File: config.mk
export PLATFORM = ihp-sg13g2
export DESIGN_NAME = dec_enc_unit
export DESIGN_NICKNAME = d
export VERILOG_FILES = /design/src/rtl/dec_enc_unit.sv
export SDC_FILE = /design/constraint.sdc
export NUM_CORES = 1
export LEC_CHECK = 0
export ABC_AREA = 1
export BUFFER_PORTS_ARGS = -buffer_cell sg13g2_buf_2
export CORE_AREA = 22 22 85 88
export DETAILED_ROUTE_END_ITERATION = 8
export DIE_AREA = 0 0 107 110
export PLACE_DENSITY = 0.85
export SETUP_SLACK_MARGIN = 0.2
export SYNTH_ARGS = -nofsm -noshare
export SYNTH_HDL_FRONTEND = slang
export SYNTH_SLANG_ARGS = --single-unit
File: constraint.sdc
create_clock -name clk -period 1.35 [get_ports clk]
set_input_delay 0.135 -clock clk [delete_from_list [all_inputs] [get_ports clk]]
set_output_delay 0.135 -clock clk [all_outputs]
set_load 0.01 [all_outputs]
File: src/rtl/dec_enc_unit.sv
// One-hot decode plus bit-serial priority encode and population count,
// with valid/ready handshakes on both request and result sides.
module dec_enc_unit #(
    parameter int IN_W  = 2,
    parameter int OUT_W = 1 << IN_W
) (
    input  logic             clk,
    input  logic             rst,
    input  logic             in_valid,
    output logic             in_ready,
    input  logic [1:0]       mode,
    input  logic [OUT_W-1:0] in_data,
    output logic             out_valid,
    input  logic             out_ready,
    output logic [OUT_W-1:0] out_data,
    output logic             out_found
);

    typedef enum logic [1:0] {IDLE, SCAN, DONE} state_t;

    localparam logic [1:0] M_DEC  = 2'd0;
    localparam logic [1:0] M_LOW  = 2'd1;
    localparam logic [1:0] M_HIGH = 2'd2;

    localparam logic [IN_W-1:0]  IDX_MAX = IN_W'(OUT_W - 1);
    localparam logic [OUT_W-1:0] ONE     = OUT_W'(1);

    state_t           state_q, state_d;
    logic [1:0]       mode_q, mode_d;
    logic [OUT_W-1:0] vec_q, vec_d;
    logic [IN_W-1:0]  idx_q, idx_d;
    logic [OUT_W-1:0] cnt_q, cnt_d;
    logic [OUT_W-1:0] data_q, data_d;
    logic             found_q, found_d;

    logic             hit;
    logic [OUT_W-1:0] idx_ext;

    assign hit     = vec_q[idx_q];
    assign idx_ext = OUT_W'(idx_q);

    always_ff @(posedge clk or posedge rst) begin
        if (rst) begin
            state_q <= IDLE;
            mode_q  <= '0;
            vec_q   <= '0;
            idx_q   <= '0;
            cnt_q   <= '0;
            data_q  <= '0;
            found_q <= 1'b0;
        end else begin
            state_q <= state_d;
            mode_q  <= mode_d;
            vec_q   <= vec_d;
            idx_q   <= idx_d;
            cnt_q   <= cnt_d;
            data_q  <= data_d;
            found_q <= found_d;
        end
    end

    always_comb begin
        state_d = state_q;
        mode_d  = mode_q;
        vec_d   = vec_q;
        idx_d   = idx_q;
        cnt_d   = cnt_q;
        data_d  = data_q;
        found_d = found_q;
        unique case (state_q)
            IDLE: begin
                if (in_valid && in_ready) begin
                    mode_d = mode;
                    vec_d  = in_data;
                    cnt_d  = '0;
                    unique case (mode)
                        M_DEC: begin
                            data_d  = ONE << in_data[IN_W-1:0];
                            found_d = 1'b1;
                            state_d = DONE;
                        end
                        M_HIGH: begin
                            idx_d   = IDX_MAX;
                            state_d = SCAN;
                        end
                        default: begin
                            idx_d   = '0;
                            state_d = SCAN;
                        end
                    endcase
                end
            end
            SCAN: begin
                unique case (mode_q)
                    M_LOW: begin
                        if (hit) begin
                            data_d  = idx_ext;
                            found_d = 1'b1;
                            state_d = DONE;
                        end else if (idx_q == IDX_MAX) begin
                            data_d  = '0;
                            found_d = 1'b0;
                            state_d = DONE;
                        end else begin
                            idx_d = idx_q + 1'b1;
                        end
                    end
                    M_HIGH: begin
                        if (hit) begin
                            data_d  = idx_ext;
                            found_d = 1'b1;
                            state_d = DONE;
                        end else if (idx_q == '0) begin
                            data_d  = '0;
                            found_d = 1'b0;
                            state_d = DONE;
                        end else begin
                            idx_d = idx_q - 1'b1;
                        end
                    end
                    default: begin
                        // popcount: the last bit is folded in on the final edge
                        cnt_d = cnt_q + OUT_W'(hit);
                        if (idx_q == IDX_MAX) begin
                            data_d  = cnt_d;
                            found_d = |cnt_d;
                            state_d = DONE;
                        end else begin
                            idx_d = idx_q + 1'b1;
                        end
                    end
                endcase
            end
            DONE: begin
                if (out_ready) begin
                    state_d = IDLE;
                end
            end
            default: state_d = IDLE;
        endcase
    end

    assign in_ready  = (state_q == IDLE) && !rst;
    assign out_valid = (state_q == DONE);
    assign out_data  = data_q;
    assign out_found = found_q;

endmodule

; ---- Word-level counts from Yosys, hierarchy flattened
; Index checks and enable logic that the tools add are counted.
[word_totals]
input_bits = 10
latchBits = 0
rom_bits = 0
n_memories = 0
ff_bits = 19
out_inout_bits = 7
ram_bits = 0
[classes]
shifts = 1
reduce_logical = 14
eq_ne = 17
addsub = 3
magnitude_cmp = 1
div_mod_pow = 0
n_bitwise = 0
multipliers = 0
muxes = 40
[ops]
columns = operator, n
row1 = $mux 4, 9
row2 = $mux 2, 12
row3 = $pmux 4 s2, 3
row4 = $pmux 2 s2, 4
row5 = $ne 4x4->1 const B, 3
row6 = $reduce_and 6->1, 2
row7 = $ne 3x3->1 const B, 3
row8 = $eq 2x2->1 const B, 4
row9 = $mux 1, 8
row10 = $logic_not 2->1, 3
row11 = $ne 2x2->1 const B, 3
row12 = $pmux 2 s3, 1
row13 = $reduce_and 3->1, 2
row14 = $add 4x1->4, 1
row15 = $eq 2x1->1 const B, 2
row16 = $ne 2x1->1 const B, 2
row17 = $pmux 1 s2, 2
row18 = $reduce_or 4->1, 1
row19 = $shl 1x2->4 const A, 1
row20 = $lt 2x3->1 const B, 1
row21 = $add 2x1->2 const B, 1
row22 = $bmux 1 s2, 1
row23 = $logic_and 1x1->1, 2
row24 = $reduce_and 2->1, 1
row25 = other kinds (4), 4

; ---- Logic depth before layout (Yosys ltp)
; Gate-level depths: netlist (run 1).
[logic_depth]
word_depth = 7
depth_mapped = 11
mapped_depth_nobuf = 11

; ---- Worst setup path before layout (run 1)
; No wires, ideal clock.
[synth_path]
path_type = flip-flop to flip-flop
from = reg idx_q[0]
to = reg data_q[1], in the netlist out_data[1]
n_path_buf = 0
setup_ns = 0.122
stages_incl_launch_ff = 10
arrival_time_ns = 0.919
path_slack_ns = 0.310
t_required_ns = 1.228
path_cell_list = dfrbpq_1 inv_4 nand2_2 nand3_1 nand2_2 nand2b_1 nand3_1 nand2_1 nor2b_2 mux2_1
[synth_via]
elab_chain_len = 6
word_cells_on_any_way = 14
[synth_lines]
columns = item, line
row1 = from (decl), 31  ; logic [IN_W-1:0] idx_q, idx_d;
row2 = from (signal assigned), 55  ; idx_q <= idx_d;
row3 = $bmux 1 s2, 39  ; assign hit = vec_q[idx_q];
row4 = $mux 1 (not written as such), 39
row5 = $add 4x1->4, 123  ; cnt_d = cnt_q + OUT_W'(hit);
row6 = $mux 4, 124  ; if (idx_q == IDX_MAX) begin
row7 = $pmux 4 s2, 94  ; unique case (mode_q)
row8 = $pmux 4 s2, 70  ; unique case (state_q)
row9 = to (signal assigned), 57  ; data_q <= data_d;
row10 = to (decl), 33  ; logic [OUT_W-1:0] data_q, data_d;
; Several ways; a longest one is shown, not always the timed one. The select of a mux whose other input is x is not followed.
; A chain may end at the register's enable or synchronous reset.

; ---- Worst setup path after layout (run 1)
[layout_path]
from = reg idx_q[0]
to = reg found_q, in the netlist out_found
[layout_via]
elab_chain_len = 7
word_cells_on_any_way = 15
[layout_lines]
columns = item, line
row1 = $bmux 1 s2, 39
row2 = $mux 1 (not written as such), 39
row3 = $add 4x1->4, 123
row4 = $reduce_or 4->1, 126  ; found_d = |cnt_d;
row5 = $mux 1, 124
row6 = $pmux 1 s2, 94
row7 = $pmux 1 s2, 70
row8 = to (signal assigned), 58  ; found_q <= found_d;
row9 = to (decl), 34  ; logic found_q, found_d;
; Several ways; a longest one is shown, not always the timed one. The select of a mux whose other input is x is not followed.

==> results.md, run 1 <==
- Total iterations of the first detailed-routing run: 4
- Combinational family with the most area after synthesis: simple AND/OR/NAND/NOR gates
- Maximum VDD drop: 16.2 mV
- Number of maximum-capacitance constraint violations: 0
- Avg Cell Area, Syn: about 14 µm²
- Max-fanout violation count: 0
- Seq/Total Area, Yosys: 0.462
- Estimated wirelength of the detail-placed design: 2910 µm
- Most frequent cell after synthesis: sg13g2_nand2_1
- First-pass GRT wire length: 6010 µm
- Pin slew with the least headroom to its limit: 0.249 ns
- Startpoint kind of the worst setup timing path: flop
- Number of endpoints with negative hold slack in the final report: 0
- Synth Instances: ~140
- Status: completed
- Fraction of final layout cells sized beyond drive strength 1: 0.288
- Required time of the critical path: 1.42 ns
- Share of the clock period used by the worst path after layout: 0.872
- CP Max Fanout: 7
- Worst slew slack as a fraction of its limit: 0.901
- Tapcells inserted: 0
- Via count of the routed design: 1081
- Final setup vio count: 0
- Cts bufs inserted: 5
- Internal reg-to-reg setup slack: 0.17 ns
- Net count after synthesis: 154
- Number of distinct library cells after synthesis: 24
- Leftover overflow at the end of global routing: 0
- Clock latency at the later pin of the worst-skew pair: 0.19 ns
- Critical path, cell by cell: inv_4 > nand2_2 > nand3_1 > buf_2 > buf_2 > a21oi_2 > nand4_1 > nand2_1 > nand2_2 > nand2_2 > a21oi_2
- Layout Area Growth over Synthesis: 18.6%
- Sum of routed wire length over all layers: about 4000 µm
- Horizontal die dimension: around 110 µm
- Compound-Gate Fraction of Synth Area: 0.121
- Clock-pin slew of the registers on the worst-case setup and hold paths: 0.06 ns
- Average vias per placed instance: between 5 and 6
- Final standard cell count with taps included and fillers excluded: 184
- Metal2 usage: 0.126
- Biggest cell delay along the critical path: 0.24 ns
- Number of filler instances in the final layout: around 230
- Starting utilization of the core area: 0.499
- Total global routing track utilization: 0.0467
- FMAX: around 0.85 GHz
- Most common library cells after synthesis: 30 x sg13g2_nand2_1, 19 x sg13g2_dfrbpq_1, 18 x sg13g2_inv_1
- Number of buffers on the longest clock path: 2
- Number of antenna violations at the first check in global routing: 0
- Most area-consuming cells after synthesis: sg13g2_dfrbpq_1 46%, sg13g2_nand2_1 11%, sg13g2_o21ai_1 6.8%, sg13g2_nand3_1 5.4%, sg13g2_inv_1 4.9%
- Type of the tightest min-delay check: input pin to flop
- P_leak: around 110 nW
- Warning count from the yosys run: 1
- Cell count after placement: roughly 160
- Cell taking the most area after synthesis: sg13g2_dfrbpq_1
- Metal2 layer wirelength in the final routing: 2110 µm
- Pin count of the biggest net entering global routing: 9
- Count of pins on the block boundary: 17
- Max H-tree Level: 2
- Critical path type: flop to flop
- Crit path max-delay cell type: sg13g2_dfrbpq_2
- DRC violation total after the first TritonRoute iteration: 70
- Setup TNS: 0 ns
- RSZ-0062 raised after global routing: true
- Number of synthesized register bits: 19
- Share of the synthesized netlist area taken by xor and xnor gates: 0.0144
- Clock tree from TritonCTS: built
- Die height: approximately 110 µm
- Max-slew violation total from the final report: 0
- Die Area: about 0.012 mm²
- Critical path endpoint category: flop
- Area of the core: between 0.004 and 0.005 mm²
- Arrival time at the worst endpoint: about 1.2 ns
- Final critical-path required period: ~1.2 ns
- Routed length on Metal3: between 1000 and 1500 µm
- Diodes inserted: 0
- Hold Buf Count CTS: 0
- # DRC: 0
- Routed length on Metal4: roughly 290 µm
- Fraction of Metal3 tracks used by global routing: 0.0675
- Placer's final routability congestion estimate: around 0.47
- Power density over cell area: 1060 mW/mm²
- Final Skew: 0.00959 ns
- Simple-Gate Fraction of Synth Area: 0.303
- Fraction of synthesized cell area taken by the top area cell type: 0.462
- Primary flip-flop cell chosen by synthesis mapping: sg13g2_dfrbpq_1
- Busiest metal layer after global routing: Metal2
- Quantity of I/O buffers inserted on ports: 16
- Clock Sinks: 19
- Metal4 track demand over resource: 0
- Number of nets in the layout: 195
- Root Driver: sg13g2_buf_2
- Netlist Area Pre-Place: just over 0.002 mm²
- Number of rows created at floorplan: 17
- Wire length per cell: 21.2 µm
- Via count of the first global-routing pass: slightly above 1k
- Antenna-violating nets left: 0
- Worst path most repeated cell: sg13g2_nand2_2
- Multiplexer share of the synthesized area: 0.0270
[sequential cells by signal (all words and copies together) (netlist names)]
signal     flops
idx_q          2
out_data       4
out_found      1
vec_q          4
cnt_q          4
mode_q         2
state_q        2
[power by group]
part           switching, mW  internal [mW]
Sequential             0.120           1.12
Clock                  0.118         0.0759
Combinational          0.642          0.463
[cell type report]
| cell class | count | area (µm²) | area share |
|---|---|---|---|
| Timing Repair Buffer | 36 | 303 | 0.127 |
| Sequential cell | 19 | 936 | 0.392 |
| Clock inverter | 1 | 5.44 | 0.00228 |
| Multi-Input combinational cell | 102 | 976 | 0.408 |
| Inverter | 21 | 125 | 0.0524 |
| Clock buffer | 5 | 45.4 | 0.0190 |
[layer usage]
metal / up-vias / share of wire
Metal1: 563 / -
Metal2: 469 / 0.54
Metal3: 47 / 0.38
Metal4: 2 / 0.074
Metal5: - / 0.0023
[cell families (layout without fill, tap and decap cells)]
kind of cell           count (synthesis)  count (layout)
AND/OR/NAND/NOR                       72              72
AO/OA/AOI/OAI                         25              25
buffers and inverters                 23              63
flip-flops                            19              19
multiplexers                           3               3
XOR/XNOR                               2               2
[repair_timing]
action / in CTS / in global routing
endpoints found under the setup margin: 9 / 10
setup buffers: 4 / 11
resized for setup: 2 / 14
pin swaps: 2 / 10
[worst max-delay path, delay by kind of cell (launching register included)]
family | cells | cell delay, ns
flip-flops | 1 | 0.24
AND/OR/NAND/NOR | 6 | 0.47
AO/OA/AOI/OAI | 2 | 0.11
buffers and inverters | 3 | 0.23
[cell usage in the layout, fill, tap and decap left out]
master,count
sg13g2_nor2b_2,2
sg13g2_nand3_1,12
sg13g2_nand2_1,28
sg13g2_o21ai_1,15
sg13g2_inv_2,3
sg13g2_buf_2,24
sg13g2_nand2b_1,2
sg13g2_nor2b_1,2
sg13g2_inv_1,18
sg13g2_nor2_1,7
sg13g2_dfrbpq_1,16
sg13g2_nor2_2,8
sg13g2_xnor2_1,2
sg13g2_a22oi_1,2
sg13g2_mux2_1,3
sg13g2_a21oi_2,3
sg13g2_buf_1,16
sg13g2_a21o_1,1
sg13g2_inv_4,1
sg13g2_nand2_2,7
sg13g2_a21oi_1,3
sg13g2_a221oi_1,1
sg13g2_buf_4,1
sg13g2_nor3_2,1
sg13g2_dfrbpq_2,3
sg13g2_nand4_1,3
[per-stage QoR]
stage / area, µm² / hold WS (ns) / setup WS, ns / util / power [mW]
2_1_floorplan: 2020 / 0.216 / 0.310 / - / 1.91
3_3_place_gp: 2180 / 0.284 / 0.150 / 0.538 / 2.10
3_5_place_dp: 2180 / 0.282 / 0.0160 / 0.538 / 2.14
4_1_cts: 2270 / 0.0703 / 0.209 / 0.561 / 2.38
5_1_grt: 2390 / 0.0548 / 0.107 / 0.592 / 2.69
6_report: 2390 / 0.0807 / 0.173 / 0.592 / 2.54
[final timing paths]
check / from / end / depth (start not counted)
worst min register to register: vec_q[1]$_DFFE_PP0P_ / vec_q[1]$_DFFE_PP0P_ / 2
max in group asynchronous: rst / mode_q[1]$_DFFE_PP0P_ / 3
worst max-delay path: idx_q[0]$_DFFE_PP0P_ / out_found$_DFFE_PP0P_ / 11
worst min-delay path: out_ready / state_q[1]$_DFFE_PP0P_ / 2
min in group asynchronous: rst / state_q[1]$_DFFE_PP0P_ / 2
worst max register to register: idx_q[0]$_DFFE_PP0P_ / out_found$_DFFE_PP0P_ / 11
Power figures use the tool's default switching activity.
==> run 2: changes to the inputs <==
--- a/config.mk
+++ b/config.mk
@@ -7,10 +7,10 @@
 export LEC_CHECK = 0
 export ABC_AREA = 1
 export BUFFER_PORTS_ARGS = -buffer_cell sg13g2_buf_2
-export CORE_AREA = 22 22 85 88
+export CORE_MARGIN = 22
+export CORE_UTILIZATION = 51
 export DETAILED_ROUTE_END_ITERATION = 8
-export DIE_AREA = 0 0 107 110
-export PLACE_DENSITY = 0.85
+export PLACE_DENSITY = 0.87
 export SETUP_SLACK_MARGIN = 0.2
 export SYNTH_ARGS = -nofsm -noshare
 export SYNTH_HDL_FRONTEND = slang
==> constraint.sdc (replaced) <==
create_clock -name clk -period 1.01 [get_ports clk]
set_input_delay 0.101 -clock clk [delete_from_list [all_inputs] [get_ports clk]]
set_output_delay 0.101 -clock clk [all_outputs]
set_load 0.01 [all_outputs]
==> run 2 against run 1 <==
  * The flow now finishes with violations (setup timing)
  * Fmax decreased by 0.37%
  * Worst hold slack got worse by 0.035 ns
  * Die area decreased by 3.0%
  * Critical path depth unchanged
  * Non-clock buffer count increased by 24
  * Wire length increased by 16%
  * Sequential share of layout area decreased by 5.0 points
  * Largest power group is now combinational cells
==> results.md, run 2 (same netlist as run 1, synthesis figures left out) <==
- Worst hold slack after final layout: about 0.046 ns
- Antenna-violating nets left: 0
- Register share of total power: 0.426
- Most common library cell in the layout ignoring fill and taps: sg13g2_buf_1
- Clock latency at the later pin of the worst-skew pair: 0.20 ns
- Maximum VDD drop: 9.71 mV
- Hold Buf Count CTS: 0
- Cell count after placement: about 190
- Cts bufs inserted: 5
- Number of filler instances in the final layout: 175
- Internal power component: 2.48 mW
- Die height: 107 µm
- Status: complete, but fails checks
- Violated checks: setup timing
- Clock-pin slew of the registers on the worst-case setup and hold paths: 0.06 ns
- Final worst-path setup slack: -0.171 ns
- Max-fanout violation count: 0
- Place WS: -0.105 ns
- RSZ-0062 raised after global routing: true
- Fraction of final layout cells sized beyond drive strength 1: 0.314
- Starting utilization of the core area: 0.534
- Number of buffers on the longest clock path: 2
- Placer's final routability congestion estimate: between 0.4 and 0.5
- Critical path, cell by cell: inv_4 > nand2_2 > nand3_1 > buf_1 > buf_1 > a21oi_2 > nand4_1 > nand2_2 > nand2_2 > nand2_2 > a21oi_2
- Multi-input gate area: 0.00101 mm²
- Horizontal die dimension: 107 µm
- Sum of routed wire length over all layers: 4540 µm
- Share of the clock period used by the worst path after layout: 1.17
- P_leak: between 80 and 90 nW
- Arrival time at the worst endpoint: 1.26 ns
- FMAX: ~0.85 GHz
- Critical path type: flop to flop
- Wire length per cell: 21.6 µm
- Startpoint kind of the worst setup timing path: flop
- Clock Sinks: 19
- Max H-tree Level: 2
- Number of nets in the layout: 219
- Required time of the critical path: 1.09 ns
- Leftover overflow at the end of global routing: 0
- Die Area: 0.0114 mm²
- Critical path endpoint category: flop
- Tapcells inserted: 0
- Area used by sequential logic in the layout: 936 µm²
- Quantity of I/O buffers inserted on ports: 16
- DRC violation total after the first TritonRoute iteration: 148
- Estimated wirelength of the detail-placed design: 3280 µm
- Final critical-path required period: 1.18 ns
- Via count of the first global-routing pass: ~1.2k
- Layout Area Growth over Synthesis: 36.0%
- CP Max Fanout: 5
- Worst slew slack as a fraction of its limit: 0.897
- Switching power summed over all nets: 1.35 mW
- Diodes inserted: 0
- Final Skew: 0.0109 ns
- Number of endpoints with negative hold slack in the final report: 0
- Average vias per placed instance: about 5.8
- Final standard cell count with taps included and fillers excluded: 210
- Number of maximum-capacitance constraint violations: 0
- Worst path most repeated cell: sg13g2_nand2_2
- Area of the core: around 0.0038 mm²
- Type of the tightest min-delay check: input pin to flop
- Pin count of the biggest net entering global routing: 9
- Part of the total power dissipated in the clock network: 0.076
- Number of antenna violations at the first check in global routing: 0
- Number of rows created at floorplan: 16
- Pin slew with the least headroom to its limit: 0.257 ns
- Most frequent cells in the layout: 39 x sg13g2_buf_1, 22 x sg13g2_buf_2, 18 x sg13g2_inv_1, 18 x sg13g2_nand2_1, 17 x sg13g2_nand2_2
- Power share of the combinational group: 0.498
- Net Sw Frac: 0.353
- # DRC: 0
- Power density over cell area: 1400 mW/mm²
- Crit path max-delay cell type: sg13g2_dfrbpq_2
- Root Driver: sg13g2_buf_2
- Count of pins on the block boundary: 17
- First-pass GRT wire length: 7140 µm
- Clock tree from TritonCTS: built
- Final setup vio count: 13
- Total global routing track utilization: 0.0603
- Biggest cell delay along the critical path: 0.23 ns
- Via count of the routed design: 1218
- Total iterations of the first detailed-routing run: 4
- Max-slew violation total from the final report: 0
==> run 2: cell types whose count changed in the layout (fill, tap and decap cells not counted), moves of 2 or more <==
cell	delta
sg13g2_buf_1	+23
sg13g2_nand2_1	-10
sg13g2_nand2_2	+10
sg13g2_buf_8	+3
sg13g2_buf_16	+2
sg13g2_buf_2	-2
==> run 2: path summary, 6_finish.rpt <==
kind	start	to	slack [ns]	cells after the start
worst min-delay path	out_ready	state_q[1]$_DFFE_PP0P_	0.05	2
worst min register to register	vec_q[1]$_DFFE_PP0P_	vec_q[1]$_DFFE_PP0P_	0.30	2
min in group asynchronous	rst	cnt_q[0]$_DFFE_PP0P_	0.20	2
worst max-delay path	idx_q[0]$_DFFE_PP0P_	out_found$_DFFE_PP0P_	-0.17	11
worst max register to register	idx_q[0]$_DFFE_PP0P_	out_found$_DFFE_PP0P_	-0.17	11
max in group asynchronous	rst	out_data[0]$_DFFE_PP0P_	0.51	3
==> run 2: final cells by class <==
type | count | share of cell area
Multi-Input combinational cell | 102 | 0.369
Clock buffer | 7 | 0.0218
Sequential cell | 19 | 0.341
Timing Repair Buffer | 60 | 0.218
Clock inverter | 1 | 0.00199
Inverter | 21 | 0.0470
==> run 2: timing repair <==
action                     CTS  global route
pin swaps                   14            11
setup buffers                8             7
gates resized for setup     18            11
setup endpoints to repair   18            19
==> run 2: per-layer routing <==
layer | GRT usage | up-vias | wire length [µm]
Metal4 | 0.0129 | 0 | 423
Metal1 | - | 612 | -
Metal2 | 0.166 | 543 | 2530
Metal5 | 0 | - | 0
Metal3 | 0.0770 | 63 | 1590
==> run 2: critical path, delay by kind of cell, from the launching register on <==
kind                   cells  cell delay (ns)
AOI/OAI and AO/OA          2             0.12
buffers and inverters      3             0.20
and+or+nand+nor            6             0.51
DFF                        1             0.23
==> run 2: power by group through the flow <==
stage,Clock (mW),Sequential [mW],Combinational (mW)
6_report,0.292,1.63,1.91
5_1_grt,0.332,1.65,2.09
4_1_cts,0.298,1.63,1.68
3_5_place_dp,0,1.65,1.48
3_3_place_gp,0,1.64,1.40
2_1_floorplan,0,1.64,0.948
==> run 2: stage by stage <==
stage / cell area, µm² / TNS, ns / util / power, mW
3_3_place_gp: 2380 / -0.101 / 0.632 / 3.04
4_1_cts: 2600 / -0.883 / 0.689 / 3.61
3_5_place_dp: 2380 / -0.636 / 0.632 / 3.13
6_report: 2740 / -1.52 / 0.726 / 3.83
5_1_grt: 2740 / -2.76 / 0.726 / 4.08
2_1_floorplan: 2040 / 0 / - / 2.59
==> run 3: changes to the inputs <==
--- a/config.mk
+++ b/config.mk
@@ -7,10 +7,11 @@
 export LEC_CHECK = 0
 export ABC_AREA = 1
 export BUFFER_PORTS_ARGS = -buffer_cell sg13g2_buf_2
+export CAP_MARGIN = 20
 export CORE_MARGIN = 22
-export CORE_UTILIZATION = 51
+export CORE_UTILIZATION = 35
 export DETAILED_ROUTE_END_ITERATION = 8
-export PLACE_DENSITY = 0.87
+export PLACE_DENSITY = 0.67
 export SETUP_SLACK_MARGIN = 0.2
 export SYNTH_ARGS = -nofsm -noshare
 export SYNTH_HDL_FRONTEND = slang
==> run 3 against run 2 <==
  * The run still ends with setup timing unresolved
  * Total power is essentially flat
  * Wire length shrank 13%
  * Setup slack gained 0.047 ns
  * Cell count grew 1.4%
  * Register-to-register slack gained 0.05 ns
  * Sequential power is essentially flat
  * Fmax grew 4.1%
  * Non-clock buffer count grew 3
  * First-iteration DRC count shrank 63%
  * Clock-buffer cell count is the same
  * Clock power grew 30%
  * Core utilization shrank 22 points
  * Largest power group unchanged
==> results.md, run 3 (same netlist as run 1, synthesis figures left out) <==
- Status: complete, but fails checks
- Violated checks: setup timing
- Internal power component: 2.59 mW
- Net Sw Frac: 0.323
- Hold-critical path depth: 2
- Required time of the critical path: 1.07 ns
- Number of nets in the layout: 222
- Pin count of the biggest net entering global routing: 9
- Pin slew with the least headroom to its limit: ~0.17 ns
- Part of the total power dissipated in the clock network: 0.099
- P_leak: 182 nW
- Power density over cell area: 1390 mW/mm²
- Worst hold slack after final layout: 0.0479 ns
- Type of the tightest min-delay check: input pin to flop
- Critical path type: flop to flop
- Critical path endpoint category: flop
- Startpoint kind of the worst setup timing path: flop
- Fraction of final layout cells sized beyond drive strength 1: 0.300
- Arrival time at the worst endpoint: 1.19 ns
- Worst slew slack as a fraction of its limit: 0.933
- Antenna-violating nets left: 0
- Die Area: ~0.014 mm²
- Place WS: -0.168 ns
- Most common library cell in the layout ignoring fill and taps: sg13g2_buf_1
- Share of the clock period used by the worst path after layout: 1.12
- Power share of the combinational group: 0.475
- Average vias per placed instance: 5.47
- First-pass GRT wire length: 6330 µm
- Register share of total power: 0.426
- Number of rows created at floorplan: 19
- Max H-tree Level: 2
- Final Power: 3.83 mW
- Fin area: roughly 0.0028 mm²
- Cts bufs inserted: 5
- Max-slew violation total from the final report: 0
- RSZ-0062 raised after global routing: true
- Quantity of I/O buffers inserted on ports: 16
- Leftover overflow at the end of global routing: 0
- Switching power summed over all nets: 1.24 mW
- # DRC: 0
- Hold Buf Count CTS: 0
- Via count of the routed design: 1165
- Setup TNS: -1.05 ns
- DRC violation total after the first TritonRoute iteration: between 50 and 60
- Diodes inserted: 0
- Starting utilization of the core area: 0.372
- Number of buffers on the longest clock path: 2
- Instance area at placement: 0.00250 mm²
- Total iterations of the first detailed-routing run: 4
- Cell count after placement: 201
- Die height: roughly 120 µm
- Area of the core: 0.00541 mm²
- Placer's final routability congestion estimate: 0.495
- Maximum VDD drop: 8.47 mV
- Core occupancy in the finished layout: 0.509
- Final Skew: ~0.0027 ns
- Count of pins on the block boundary: 17
- Final setup vio count: 11
- Layout Area Growth over Synthesis: 36.5%
- Max-fanout violation count: 0
- Number of antenna violations at the first check in global routing: 0
- CP Max Fanout: 5
- FMAX: a little under 0.9 GHz
- Tapcells inserted: 0
- Final standard cell count with taps included and fillers excluded: 213
- Final worst-path setup slack: -0.124 ns
- Number of endpoints with negative hold slack in the final report: 0
- Clock-pin slew of the registers on the worst-case setup and hold paths: 0.04 ns
- Number of maximum-capacitance constraint violations: 0
- Clock tree from TritonCTS: built
- Total global routing track utilization: 0.0404
- Horizontal die dimension: 120 µm
- Most frequent cells in the layout: 38 x sg13g2_buf_1, 21 x sg13g2_buf_2, 20 x sg13g2_nand2_1
- Worst reg-to-reg path cell count: 10
- Sum of routed wire length over all layers: 3970 µm
- Clock latency at the later pin of the worst-skew pair: 0.19 ns
- Estimated wirelength of the detail-placed design: about 3100 µm
- Final critical-path required period: between 1 and 1.5 ns
- Via count of the first global-routing pass: 1169
- Clock Sinks: 19
- Wire length per cell: 18.6 µm
- Root Driver: sg13g2_buf_4
## run 3: per-layer routing
layer | track usage | wire length, µm | vias to the layer above
Metal4 | 0 | 287 | 0
Metal5 | 0 | 0 | -
Metal2 | 0.108 | 2050 | 502
Metal1 | - | - | 616
Metal3 | 0.0599 | 1630 | 47
## run 3: path summary, 6_finish.rpt
kind                                         start  slack [ns]                       to
max                           idx_q[0]$_DFFE_PP0P_       -0.12  out_data[3]$_DFFE_PP0P_
min                                      out_ready        0.05   state_q[1]$_DFFE_PP0P_
max reg2reg                   idx_q[0]$_DFFE_PP0P_       -0.12  out_data[3]$_DFFE_PP0P_
min reg2reg                out_data[0]$_DFFE_PP0P_        0.29  out_data[0]$_DFFE_PP0P_
max in group asynchronous                      rst        0.54    mode_q[1]$_DFFE_PP0P_
min in group asynchronous                      rst        0.27     vec_q[3]$_DFFE_PP0P_
## run 3: final cells by class
cell class | instances | area, µm²
repair buffers | 63 | 606
clock buffers | 7 | 87.1
multi-input cells | 102 | 991
inverters | 21 | 127
clock inverters | 1 | 5.44
flip-flops and latches | 19 | 936
fillers | 322 | 2660
## run 3: power by group through the flow
stage / clock (mW) / combinational (mW) / sequential (mW)
after floorplan: 0 / 0.948 / 1.64
after global placement: 0 / 1.56 / 1.63
after detailed placement: 0 / 1.59 / 1.64
after CTS: 0.390 / 1.75 / 1.63
after global routing: 0.418 / 2.02 / 1.66
final: 0.380 / 1.82 / 1.63
## run 3: repair_timing
| action | CTS | global route |
|---|---|---|
| resized for setup | 12 | 5 |
| setup buffers | 3 | 1 |
| endpoints found under the setup margin | 17 | 18 |
| pin swaps | 6 | 3 |
## run 3: worst max-delay path, stage by stage, from the launching register on
cell	delay, ns
sg13g2_dfrbpq_2	0.22
sg13g2_inv_4	0.03
sg13g2_nand2_2	0.03
sg13g2_nand3_1	0.14
sg13g2_nand2_2	0.07
sg13g2_buf_8	0.08
sg13g2_nand4_1	0.08
sg13g2_buf_2	0.11
sg13g2_nand2_2	0.04
sg13g2_nand3_1	0.10
sg13g2_a22oi_1	0.09
